## src/rtl/arc4_pkg.sv

```systemverilog
// Shared types for the ARC4 decrypt datapath: S-box depth, byte type and
// the PRGA state encoding.
package arc4_pkg;

    localparam int S_DEPTH = 256;

    typedef logic [7:0] byte_t;

    typedef enum logic [3:0] {
        ST_IDLE,
        ST_RD_LEN,
        ST_CALC_I,
        ST_RD_SI,
        ST_CALC_J,
        ST_RD_SJ,
        ST_WR_SJ,
        ST_WR_SI,
        ST_RD_SIJ,
        ST_DROP,
        ST_RD_CT,
        ST_WAIT_CT,
        ST_WR_PT,
        ST_INC_K
    } prga_state_t;

endpackage

```

## src/rtl/rc4_prga_drop.sv

```systemverilog
// RC4 keystream generator with optional RC4-drop[N]: copies a little-endian
// length header from ct to pt, then writes pt = ct ^ keystream per byte.
module rc4_prga_drop
    import arc4_pkg::*;
#(
    parameter int ADDR_W    = 9,
    parameter int LEN_BYTES = 2,
    parameter int DROP_N    = 0
) (
    input  logic              clk,
    input  logic              rst,
    input  logic              en,
    output logic              rdy,
    output logic [7:0]        s_addr,
    input  logic [7:0]        s_rddata,
    output logic [7:0]        s_wrdata,
    output logic              s_wren,
    output logic [ADDR_W-1:0] ct_addr,
    input  logic [7:0]        ct_rddata,
    output logic [ADDR_W-1:0] pt_addr,
    output logic [7:0]        pt_wrdata,
    output logic              pt_wren
);

    localparam int LEN_W   = ADDR_W + 1;
    localparam int HDR_W   = 8 * LEN_BYTES;
    localparam int MAX_LEN = (1 << ADDR_W) - LEN_BYTES;

    prga_state_t      state_q, state_d;
    byte_t            i_q, i_d, j_q, j_d;
    byte_t            si_q, si_d, sj_q, sj_d, ks_q, ks_d;
    logic [LEN_W-1:0] k_q, k_d, len_q, len_d, k_inc, len_clamped;
    logic [10:0]      dropped_q, dropped_d;
    logic [HDR_W-1:0] hdr_raw;

    always_ff @(posedge clk or posedge rst) begin
        if (rst) begin
            state_q   <= ST_IDLE;
            i_q       <= '0;
            j_q       <= '0;
            si_q      <= '0;
            sj_q      <= '0;
            ks_q      <= '0;
            k_q       <= '0;
            len_q     <= '0;
            dropped_q <= '0;
        end else begin
            state_q   <= state_d;
            i_q       <= i_d;
            j_q       <= j_d;
            si_q      <= si_d;
            sj_q      <= sj_d;
            ks_q      <= ks_d;
            k_q       <= k_d;
            len_q     <= len_d;
            dropped_q <= dropped_d;
        end
    end

    // The last header byte is on ct_rddata; earlier (low) byte sits in len_q.
    always_comb begin
        hdr_raw     = HDR_W'(len_q[7:0]) | (HDR_W'(ct_rddata) << (8 * (LEN_BYTES - 1)));
        len_clamped = (32'(hdr_raw) > MAX_LEN) ? LEN_W'(MAX_LEN) : LEN_W'(hdr_raw);
        k_inc       = k_q + LEN_W'(1);
    end

    always_comb begin
        state_d   = state_q;
        i_d       = i_q;
        j_d       = j_q;
        si_d      = si_q;
        sj_d      = sj_q;
        ks_d      = ks_q;
        k_d       = k_q;
        len_d     = len_q;
        dropped_d = dropped_q;
        rdy       = (state_q == ST_IDLE);
        s_addr    = '0;
        s_wrdata  = '0;
        s_wren    = 1'b0;
        ct_addr   = '0;
        pt_addr   = '0;
        pt_wrdata = '0;
        pt_wren   = 1'b0;

        unique case (state_q)
            ST_IDLE: begin
                if (en) begin
                    state_d   = ST_RD_LEN;
                    i_d       = '0;
                    j_d       = '0;
                    k_d       = '0;
                    len_d     = '0;
                    dropped_d = '0;
                end
            end
            // k indexes header bytes here: read byte k, echo byte k-1.
            ST_RD_LEN: begin
                if (k_q < LEN_W'(LEN_BYTES)) ct_addr = ADDR_W'(k_q);
                if (k_q != '0) begin
                    pt_addr   = ADDR_W'(k_q - LEN_W'(1));
                    pt_wrdata = ct_rddata;
                    pt_wren   = 1'b1;
                end
                if (k_q == LEN_W'(LEN_BYTES)) begin
                    len_d   = len_clamped;
                    k_d     = '0;
                    state_d = (hdr_raw == '0) ? ST_IDLE : ST_CALC_I;
                end else begin
                    if (k_q != '0) len_d = LEN_W'(ct_rddata);
                    k_d = k_inc;
                end
            end
            ST_CALC_I: begin
                i_d     = i_q + 8'd1;
                state_d = ST_RD_SI;
            end
            ST_RD_SI: begin
                s_addr  = i_q;
                state_d = ST_CALC_J;
            end
            ST_CALC_J: begin
                si_d    = s_rddata;
                j_d     = j_q + s_rddata;
                state_d = ST_RD_SJ;
            end
            ST_RD_SJ: begin
                s_addr  = j_q;
                state_d = ST_WR_SJ;
            end
            ST_WR_SJ: begin
                sj_d     = s_rddata;
                s_addr   = j_q;
                s_wrdata = si_q;
                s_wren   = 1'b1;
                state_d  = ST_WR_SI;
            end
            ST_WR_SI: begin
                s_addr   = i_q;
                s_wrdata = sj_q;
                s_wren   = 1'b1;
                state_d  = ST_RD_SIJ;
            end
            ST_RD_SIJ: begin
                s_addr  = si_q + sj_q;
                state_d = (dropped_q < 11'(DROP_N)) ? ST_DROP : ST_RD_CT;
            end
            ST_DROP: begin
                dropped_d = dropped_q + 11'd1;
                state_d   = ST_CALC_I;
            end
            ST_RD_CT: begin
                ks_d    = s_rddata;
                ct_addr = ADDR_W'(k_q + LEN_W'(LEN_BYTES));
                state_d = ST_WAIT_CT;
            end
            // ks_q is folded with the ciphertext so it holds the plaintext byte.
            ST_WAIT_CT: begin
                ks_d    = ks_q ^ ct_rddata;
                state_d = ST_WR_PT;
            end
            ST_WR_PT: begin
                pt_addr   = ADDR_W'(k_q + LEN_W'(LEN_BYTES));
                pt_wrdata = ks_q;
                pt_wren   = 1'b1;
                state_d   = ST_INC_K;
            end
            ST_INC_K: begin
                k_d     = k_inc;
                state_d = (k_inc < len_q) ? ST_CALC_I : ST_IDLE;
            end
            default: state_d = ST_IDLE;
        endcase
    end

endmodule

```

## config.mk

```make
export PLATFORM = ihp-sg13g2
export DESIGN_NAME = rc4_prga_drop
export DESIGN_NICKNAME = d
export VERILOG_FILES = /design/src/rtl/arc4_pkg.sv /design/src/rtl/rc4_prga_drop.sv
export SDC_FILE = /design/constraint.sdc
export NUM_CORES = 1
export LEC_CHECK = 0
export BUFFER_PORTS_ARGS = -buffer_cell sg13g2_buf_4
export CORE_MARGIN = 30
export CORE_UTILIZATION = 51
export DETAILED_ROUTE_END_ITERATION = 16
export MAX_ROUTING_LAYER = Metal4
export PLACE_DENSITY = 0.83
export SYNTH_ARGS = -nofsm -noshare
export SYNTH_HDL_FRONTEND = slang
export SYNTH_SLANG_ARGS = --single-unit
```

## constraint.sdc

```tcl
create_clock -name clk -period 1.5 [get_ports clk]
set_input_delay 0.075 -clock clk [delete_from_list [all_inputs] [get_ports clk]]
set_output_delay 0.075 -clock clk [all_outputs]
set_load 0.01 [all_outputs]
```

# Yosys cells after proc, flatten, opt, wreduce, memory -nomap -nowiden
# Index checks and enable logic that the tools add are counted.
# totals
ff_bits	64
inputBits	19
out_inout_bits	45
# op_classes
addsub	6
order_cmp	3
eq_ne	17
n_mux	27
bitwise	2
n_reduce_logical	16
# op_table
op	count
case mux 8 bit (2 select lines)	5
case mux 4 bit (14 select lines)	1
two-way mux 10 bit	5
case mux 9 bit (2 select lines)	2
case mux 10 bit (3 select lines)	1
equality test 4 bit (second input constant)	6
case mux 8 bit (3 select lines)	1
case mux 10 bit (2 select lines)	1
two-way mux 9 bit	2
adder 8 bit	2
equality test 4 x 3 -> 1 bit (second input constant)	4
> comparator 16 x 9 -> 1 bit (second input constant)	1
zero test 16 bit	1
two-way mux 8 bit	2
OR 8 x 16 -> 16 bit	1
adder 10 x 1 -> 10 bit (second input constant)	1
equality test 10 x 2 -> 1 bit (second input constant)	1
< comparator 10 bit	1
< comparator 10 x 2 -> 1 bit (second input constant)	1
nonzero test 10 bit	1
adder 9 x 2 -> 9 bit (second input constant)	1
subtractor 9 x 1 -> 9 bit (second input constant)	1
adder 8 x 1 -> 8 bit (second input constant)	1
equality test 4 x 2 -> 1 bit (second input constant)	2
other kinds (14)	26

# Depth between registers and ports, before layout
# Gate-level depths: netlist of run 1.
# depth
ltp_word	5
mapped_depth	10
depth_no_buf	7

# Worst setup path before layout of run 1
# Ideal clock, no wire load.
# synth_timing
kind	reg2out
startpoint	register si_q[1]
endpoint	output s_addr[7]
arrival_time_ns	1.163
slack_ns	0.262
path_stages_with_launch	9
path_buffers	1
path_cell_list	dfrbpq_1 > a22oi_1 > or2_1 > a221oi_1 > buf_1 > nor4_1 > or4_1 > xnor2_1 > o21ai_1
# synth_via
elab_chain_cells	2
# synth_rtl
element	line_no	source
start: declaration	rc4_prga_drop.sv:31	byte_t si_q, si_d, sj_q, sj_d, ks_q, ks_d;
start signal: assignment	rc4_prga_drop.sv:51	si_q <= si_d;
adder 8 bit	rc4_prga_drop.sv:145	s_addr = si_q + sj_q;
case mux 8 bit (3 select lines)	rc4_prga_drop.sv:86	unique case (state_q)
end: declaration	rc4_prga_drop.sv:14	output logic [7:0] s_addr,
# No other way between the ends.

# Worst setup path in the final report of run 1
# Ends and elaborated chain as after synthesis.

==> results of run 1 <==
timing repair:
item                                    CTS  global route
setup buffers                            23            29
resized for setup                        51            57
endpoints found under the setup margin   43            41
pin swaps                                19            35
hold buffers                             16             1
endpoints found under the hold margin    31             1
critical path, stage by stage (launching register included):
cell	delay (ns)
dfrbpq_2	0.20
a22oi_1	0.08
or2_1	0.13
a221oi_1	0.15
buf_2	0.14
nor4_1	0.05
or4_1	0.22
xnor2_1	0.12
o21ai_1	0.13
buf_4	0.13
kinds of logic after synthesis:
logic type             Yosys count  synth area share
AO/OA/AOI/OAI                  191             0.215
XOR/XNOR                        35            0.0578
buffers and inverters           97            0.0881
flip-flops                      63             0.351
multiplexers                    15            0.0309
AND/OR/NAND/NOR                257             0.258
flip-flops by register name, summed over array words and instances, names as in the netlist:
register  cells
i_q           8
j_q           8
k_q          10
ks_q          8
len_q         9
si_q          8
sj_q          8
state_q       4
stage by stage:
stage          setup WS, ns  hold slack [ns]  utilization
2_1_floorplan         0.113            0.174            -
5_1_grt              -0.281            0.104        0.667
3_5_place_dp       -0.00682            0.278        0.578
4_1_cts              -0.144          0.00697        0.639
6_report             -0.261            0.108        0.667
3_3_place_gp          0.111            0.270        0.578
routing by layer:
metal / up-vias / wire length, µm / global-route usage
Metal1: 2649 / - / -
Metal2: 2666 / 12200 / 0.218
Metal3: 480 / 9530 / 0.113
Metal4: 0 / 2640 / 0.00303
Metal5: - / 0 / -
cell usage after synthesis:
cell type	instances	share of area
nand3_1	25	0.026
or2_1	11	0.011
a21oi_2	1	0.0017
o21ai_1	85	0.088
nor2_1	57	0.047
mux2_1	15	0.031
dfrbpq_1	63	0.35
a221oi_1	6	0.0099
and3_1	8	0.012
a21oi_1	45	0.046
buf_4	4	0.0066
nor2b_1	9	0.0093
a22oi_1	42	0.052
xnor2_1	24	0.040
buf_1	32	0.026
nor3_1	17	0.018
and4_1	2	0.0033
buf_8	3	0.0080
or4_1	3	0.0050
nand2_1	60	0.050
nand4_1	6	0.0074
buf_2	16	0.017
nand2b_1	23	0.024
nor4_1	5	0.0062
or3_1	5	0.0072
and2_1	15	0.015
xor2_1	11	0.018
nor3_2	6	0.011
a21o_1	12	0.017
buf_16	1	0.0052
nor2_2	5	0.0062
inv_1	41	0.025
layout make-up:
| cell class | count | share of cell area |
|---|---|---|
| repair buffers | 203 | 0.214 |
| flip-flops and latches | 63 | 0.277 |
| multi-input cells | 498 | 0.453 |
| clock inverters | 1 | 0.000485 |
| inverters | 41 | 0.0205 |
| clock buffers | 17 | 0.0349 |
power breakdown:
group	switching (mW)	internal, mW
combinational	2.48	2.15
sequential	0.532	3.22
clock	0.495	0.805
total	3.51	6.17
how the worst max path moves through the flow:
stage / start / to
floorplan: rst / i_q[0]$_DFFE_PP0P_
finish: si_q[1]$_DFFE_PP0P_ / s_addr[7]
global placement: si_q[1]$_DFFE_PP0P_ / s_addr[7]
global route: sj_q[1]$_DFFE_PP0P_ / s_addr[7]
CTS: sj_q[1]$_DFFE_PP0P_ / s_addr[7]
detailed placement: si_q[1]$_DFFE_PP0P_ / s_addr[7]
==> metrics.md, run 1 <==
| Metric | Value |
|---|---|
| Status | finished, violations left |
| Violated checks | fanout limit, setup timing |
| Routed Wire Length | 24.4 mm |
| Most frequent cells in the layout | o21ai_1, buf_1, buf_4 |
| Filler instances | 766 |
| Commonest non-fill, non-tap cell in the layout | o21ai_1 |
| Max clock buf depth | 2 |
| Slew Limit Headroom | 0.864 |
| Max frequency | 568 MHz |
| Largest net degree at the start of global routing | 17 |
| Synth warnings | 1 |
| FF-to-FF path depth | 8 |
| #FFs+latches synth | 63 |
| Final count of negative-setup-slack endpoints | 12 |
| Post-DP HPWL | 16.3 mm |
| Fin nets | 843 |
| Cell Area, Placed | 0.00973 mm² |
| Cell area after synthesis | 0.00880 mm² |
| Global Route Usage Sum | 0.112 |
| Register area share after synthesis | 0.351 |
| Antenna violations before repair | 0 |
| Area Growth Syn to Fin | 27.6% |
| CTS root buffer | buf_4 |
| Pwr/cell area | 863 mW/mm² |
| H-Tree Depth | 4 |
| VDD IR-drop max | 10900 µV |
| N_taps | 0 |
| Worst clock skew | 0.00418 ns |
| Via count | 5795 |
| Vias in the first global route | 5123 |
| Core Rows | 34 |
| Worst-margin pin slew | 0.341 ns |
| Critical Path Start Type | register |
| Critical Path AT | 1.69 ns |
| Synth Net Count | 677 |
| Post-route cell area | 0.0112 mm² |
| FF/Latch Area | 0.00311 mm² |
| Slew Limit Fails | 0 |
| Number of CTS-inserted buffers | 17 |
| Distinct cell type count after synthesis | 32 |
| DRT Pass-1 Iters | 5 |
| Fin crit share | 1.17 |
| Kind of critical path | register to output pin |
| Critical R2R Launch | k_q[1]$_DFFE_PP0P_ |
| Peak fanout along the critical path | 4 |
| Crit end category | output pin |
| First-pass GRT wire length | 34.7 mm |
| Number of antenna-violating nets in the routed design | 0 |
| Final TNS setup | -0.829 ns |
| PortBufs | 63 |
| Hold Fails Final Rpt | 0 |
| Non-Filler Instances | 823 |
| Clk Latency, worst-skew pair | 0.33 ns |
| RSZ-0062 raised after global routing | yes |
| Static leakage | 449 nW |
| Die area | 0.0366 mm² |
| Die height | 191 µm |
| Post-Syn Instances | 658 |
| Syn Area/Cell | 13.4 µm² |
| R2R Path End | state_q[1]$_DFFE_PP0P_ |
| Worst EP required | 1.42 ns |
| Clock sinks | 63 |
| Total power | 9.68 mW |
| Share of layout cells above drive strength 1 | 0.230 |
| DRC Markers | 0 |
| DRT iter0 DRCs | 488 |
| Hold Crit Class | primary input to asynchronous set/reset pin |
| Core area | 0.0168 mm² |
| GR Overflow Total | 0 |
| GP Congestion | 0.659 |
| Placed cells | 737 |
| Clock slew at reported path FFs | 0.03 ns |
| Starting Density | 0.522 |
| Post-layout minimum cycle time | 1.76 ns |
| Vias per cell | 7.04 |
| Final worst setup slack | -0.261 ns |
| I/O pin cnt | 64 |
| Multi-input logic area | 0.00508 mm² |
| Maxcap violations | 0 |
| FF-to-FF setup slack | -0.02 ns |
| Drt wl/cell | 29.7 µm |
| # diodes | 0 |
| Max-fanout violation count | 1 |
| Die W | 191 µm |
| CTS tree | built |
(Power assumes the default switching activity.)
==> run 2, diff against run 1 <==
--- a/config.mk
+++ b/config.mk
@@ -5,12 +5,13 @@
 export SDC_FILE = /design/constraint.sdc
 export NUM_CORES = 1
 export LEC_CHECK = 0
+export ABC_AREA = 1
 export BUFFER_PORTS_ARGS = -buffer_cell sg13g2_buf_4
 export CORE_MARGIN = 30
 export CORE_UTILIZATION = 51
 export DETAILED_ROUTE_END_ITERATION = 16
 export MAX_ROUTING_LAYER = Metal4
-export PLACE_DENSITY = 0.83
+export PLACE_DENSITY = 0.84
 export SYNTH_ARGS = -nofsm -noshare
 export SYNTH_HDL_FRONTEND = slang
 export SYNTH_SLANG_ARGS = --single-unit
==> metrics.md, run 2 <==
| Metric | Value |
|---|---|
| Status | finished, violations left |
| Violated checks | fanout limit, setup timing |
| Number of antenna-violating nets in the routed design | 0 (unchanged) |
| Int Power | 5.66 mW (-8.3%) |
| # diodes | 0 (unchanged) |
| Worst path top cell family by delay | simple AND/OR/NAND/NOR gates |
| Commonest non-fill, non-tap cell in the layout | nand2_1 |
| Worst setup endpoint | s_addr[6] |
| Number of CTS-inserted buffers | 17 (unchanged) |
| Main combinational cell family by area after synthesis | simple AND/OR/NAND/NOR gates |
| Global Route Usage Sum | 0.100 (-0.0115) |
| Largest regs | k_q x10, len_q x9 |
| Critical R2R Launch | k_q[4]$_DFFE_PP0P_ |
| Filler instances | 744 (-2.9%) |
| Clk Latency, worst-skew pair | 0.33 ns (about the same) |
| Switching Power | 2.92 mW (-17%) |
| Clk pwr share | 0.150 (+0.016) |
| Crit end category | output pin |
| Compound-cell area share of the yosys netlist | 0.148 (-0.0672) |
| Distinct cell type count after synthesis | 31 (-3.1%) |
| Die W | 184 µm (-3.8%) |
| Yosys top cell area share | 0.393 (+0.0419) |
| Peak fanout along the critical path | 2 (-2) |
| Slew Limit Fails | 0 (unchanged) |
| Synth cell count leaders | nand2_1, o21ai_1, inv_1, nor2_1, dfrbpq_1 |
| Post-layout minimum cycle time | 1.65 ns (-0.111 ns) |
| H-Tree Depth | 4 (unchanged) |
| Final core utilization | 0.682 (+0.0151) |
| Share of layout cells above drive strength 1 | 0.241 (+0.0115) |
| Max frequency | 606 MHz (+6.7%) |
| Yosys top cell by area | dfrbpq_1 |
| Routed Wire Length | 19.4 mm (-21%) |
| Syn Area/Cell | 12.9 µm² (-3.8%) |
| DRT Pass-1 Iters | 4 (-1) |
| Fin nets | 808 (-4.2%) |
| Maxcap violations | 0 (unchanged) |
| Core Rows | 32 (-5.9%) |
| PortBufs | 63 (unchanged) |
| Critical Path Start Type | register |
| Drt wl/cell | 24.6 µm (-17%) |
| Simple-gate area share of the yosys netlist | 0.298 (+0.0407) |
| Synth Net Count | 630 (-6.9%) |
| I/O pin cnt | 64 (unchanged) |
| Biggest register | k_q |
| CP cell instances | nand2_2 -> o21ai_1 -> nand2_2 -> nand2_2 -> nand2_2 -> nand2_2 -> nand2_2 -> nand2_2 -> nand2_2 -> nand2_2 -> buf_1 -> nor2_1 -> o21ai_1 -> buf_4 |
| Max reg flops | 10 (unchanged) |
| Clock sinks | 63 (unchanged) |
| Die height | 184 µm (-3.8%) |
| Antenna violations before repair | 0 (unchanged) |
| VDD IR-drop max | 12200 µV (+12%) |
| Largest net degree at the start of global routing | 17 (unchanged) |
| Synth top area cells | dfrbpq_1, nand2_1, o21ai_1, nor2_1, inv_1 |
| Vias in the first global route | 4298 (-16%) |
| Final TNS setup | -0.302 ns (+0.527 ns) |
| Synth warnings | 1 (unchanged) |
| GR Overflow Total | 0 (unchanged) |
| Most common cell in the netlist | nand2_1 |
| R2R Path End | len_q[4]$_DFFE_PP0P_ |
| Post-DP HPWL | 14.5 mm (-11%) |
| FF-to-FF setup slack | 0.06 ns (+0.08 ns) |
| Static leakage | 372 nW (-17%) |
| Kind of critical path | register to output pin |
| GP Congestion | 0.692 (+5.0%) |
| Comb pwr share | 0.428 (-0.050) |
| Slowest CP cell | dfrbpq_2 |
| Worst hold slack | 0.0140 ns (-0.0936 ns) |
| Slowest stage delay, CP | 0.19 ns (-0.03 ns) |
| Via count | 4768 (-18%) |
| Register area share after synthesis | 0.393 (+0.0419) |
| Starting Density | 0.525 (+0.00218) |
| RSZ-0062 raised after global routing | yes |
| Post-Syn Instances | 611 (-7.1%) |
| Area Growth Syn to Fin | 29.9% |
| Max clock buf depth | 2 (unchanged) |
| Worst clock skew | 0.00452 ns (+0.000341 ns) |
| Buf/Inv on CP | 2 (unchanged) |
| Hold Fails Final Rpt | 0 (unchanged) |
| Fin crit share | 1.10 (-0.0741) |
| DRT iter0 DRCs | 305 (-38%) |
| Hold Crit Class | primary input to register |
| CTS root buffer | buf_4 |
| Final count of negative-setup-slack endpoints | 3 (-9) |
| FF-to-FF path depth | 10 (+2) |
| N_taps | 0 (unchanged) |
| First-pass GRT wire length | 28.4 mm (-18%) |
| Cell area after synthesis | 0.00786 mm² (-11%) |
| Core area | 0.0150 mm² (-11%) |
| Multi-input logic area | 0.00420 mm² (-17%) |
| Total power | 8.58 mW (-11%) |
| XOR/XNOR Fraction of Synth Area | 0.0573 (-0.000490) |
| CP dominant cell by count | nand2_2 |
| Die area | 0.0339 mm² (-7.4%) |
| Critical Path AT | 1.57 ns (-0.12 ns) |
| Most frequent cells in the layout | nand2_1, o21ai_1, buf_1 |
| #FFs+latches synth | 63 (unchanged) |
| DRC Markers | 0 (unchanged) |
| Max-fanout violation count | 1 (unchanged) |
| Worst EP required | 1.42 ns (about the same) |
| Final worst setup slack | -0.150 ns (+0.111 ns) |
| Mux contribution to synthesized area | 0.0139 (-0.0171) |
| Clock slew at reported path FFs | 0.03 ns (about the same) |
| Vias per cell | 6.05 (-14%) |
| CP startpoint | sj_q[0]$_DFFE_PP0P_ |
| Synth Flop Type | dfrbpq_1 |
| Slew Limit Headroom | 0.875 (+0.0107) |
| Stages on the worst setup path | 14 (+5) |
| Seq pwr share | 0.422 (+0.034) |
| FF/Latch Area | 0.00311 mm² (unchanged) |
| Net Sw Frac | 0.340 (-0.0220) |
| Pwr/cell area | 841 mW/mm² (-2.6%) |
| CTS tree | built |
| Worst-margin pin slew | 0.314 ns (-0.0268 ns) |
-- run 2: logic make-up (layout without fill, tap and decap cells) --
family                    count (synthesis)  after routing
muxes                                     6              6
DFF                                      63             63
AOI/OAI and AO/OA                       123            123
buffers and inverters                    96            273
and+or+nand+nor                         292            292
xor gates and xnor gates                 31             31
-- run 2: power by group through the flow --
stage	combinational, mW	clock (mW)	sequential [mW]
global placement	2.82	0	3.57
detailed placement	2.93	0	3.61
finish	3.67	1.29	3.62
floorplan	2.04	0	3.48
global route	4.01	1.37	3.67
CTS	3.25	1.29	3.60
-- run 2: final cells by class --
| type | count | area share |
|---|---|---|
| timing repair buffer | 178 | 0.201 |
| inverter | 77 | 0.0448 |
| clock inverter | 1 | 0.000533 |
| multi-input combinational | 452 | 0.411 |
| sequential | 63 | 0.305 |
| clock buffer | 17 | 0.0384 |
-- run 2: timing repair --
item,CTS,global route
gates resized for setup,45,45
setup buffers,23,49
hold endpoints to repair,25,0
hold buffers,10,0
setup endpoints to repair,43,50
pin swaps,10,29
-- run 2: how the worst min path moves through the flow --
stage	start	endpoint	slack, ns	depth (start not counted)
floorplan	s_rddata[0]	si_q[0]$_DFFE_PP0P_	0.17	2
detailed placement	s_rddata[0]	si_q[0]$_DFFE_PP0P_	0.26	3
global placement	ct_rddata[0]	len_q[0]$_DFFE_PP0P_	0.26	3
finish	ct_rddata[2]	ks_q[2]$_DFFE_PP0P_	0.01	4
global route	ct_rddata[6]	ks_q[6]$_DFFE_PP0P_	0.002	4
CTS	ct_rddata[6]	ks_q[6]$_DFFE_PP0P_	0.006	4
-- run 2: per-layer routing --
layer	wire, µm	GRT usage
Metal2	10600	0.197
Metal3	7310	0.101
Metal4	1470	0.00209
Metal5	0	-
-- run 2: worst register-to-register path: stages, from the launching register on --
cell and delay (ns):
dfrbpq_2 0.21, nor4_2 0.16, nand3_1 0.17, inv_2 0.05
nand4_1 0.14, nor2_2 0.15, a21oi_2 0.16, buf_1 0.10
buf_4 0.08, nor2_1 0.06, a21oi_1 0.04
-- run 2: per-stage QoR --
stage               area (µm²)  instances  setup slack, ns
finish                   10200        788           -0.150
global route             10200        788           -0.276
CTS                       9680        746          -0.0854
detailed placement        8840        698           0.0577
global placement          8840        698            0.143
floorplan                 7860        611            0.113
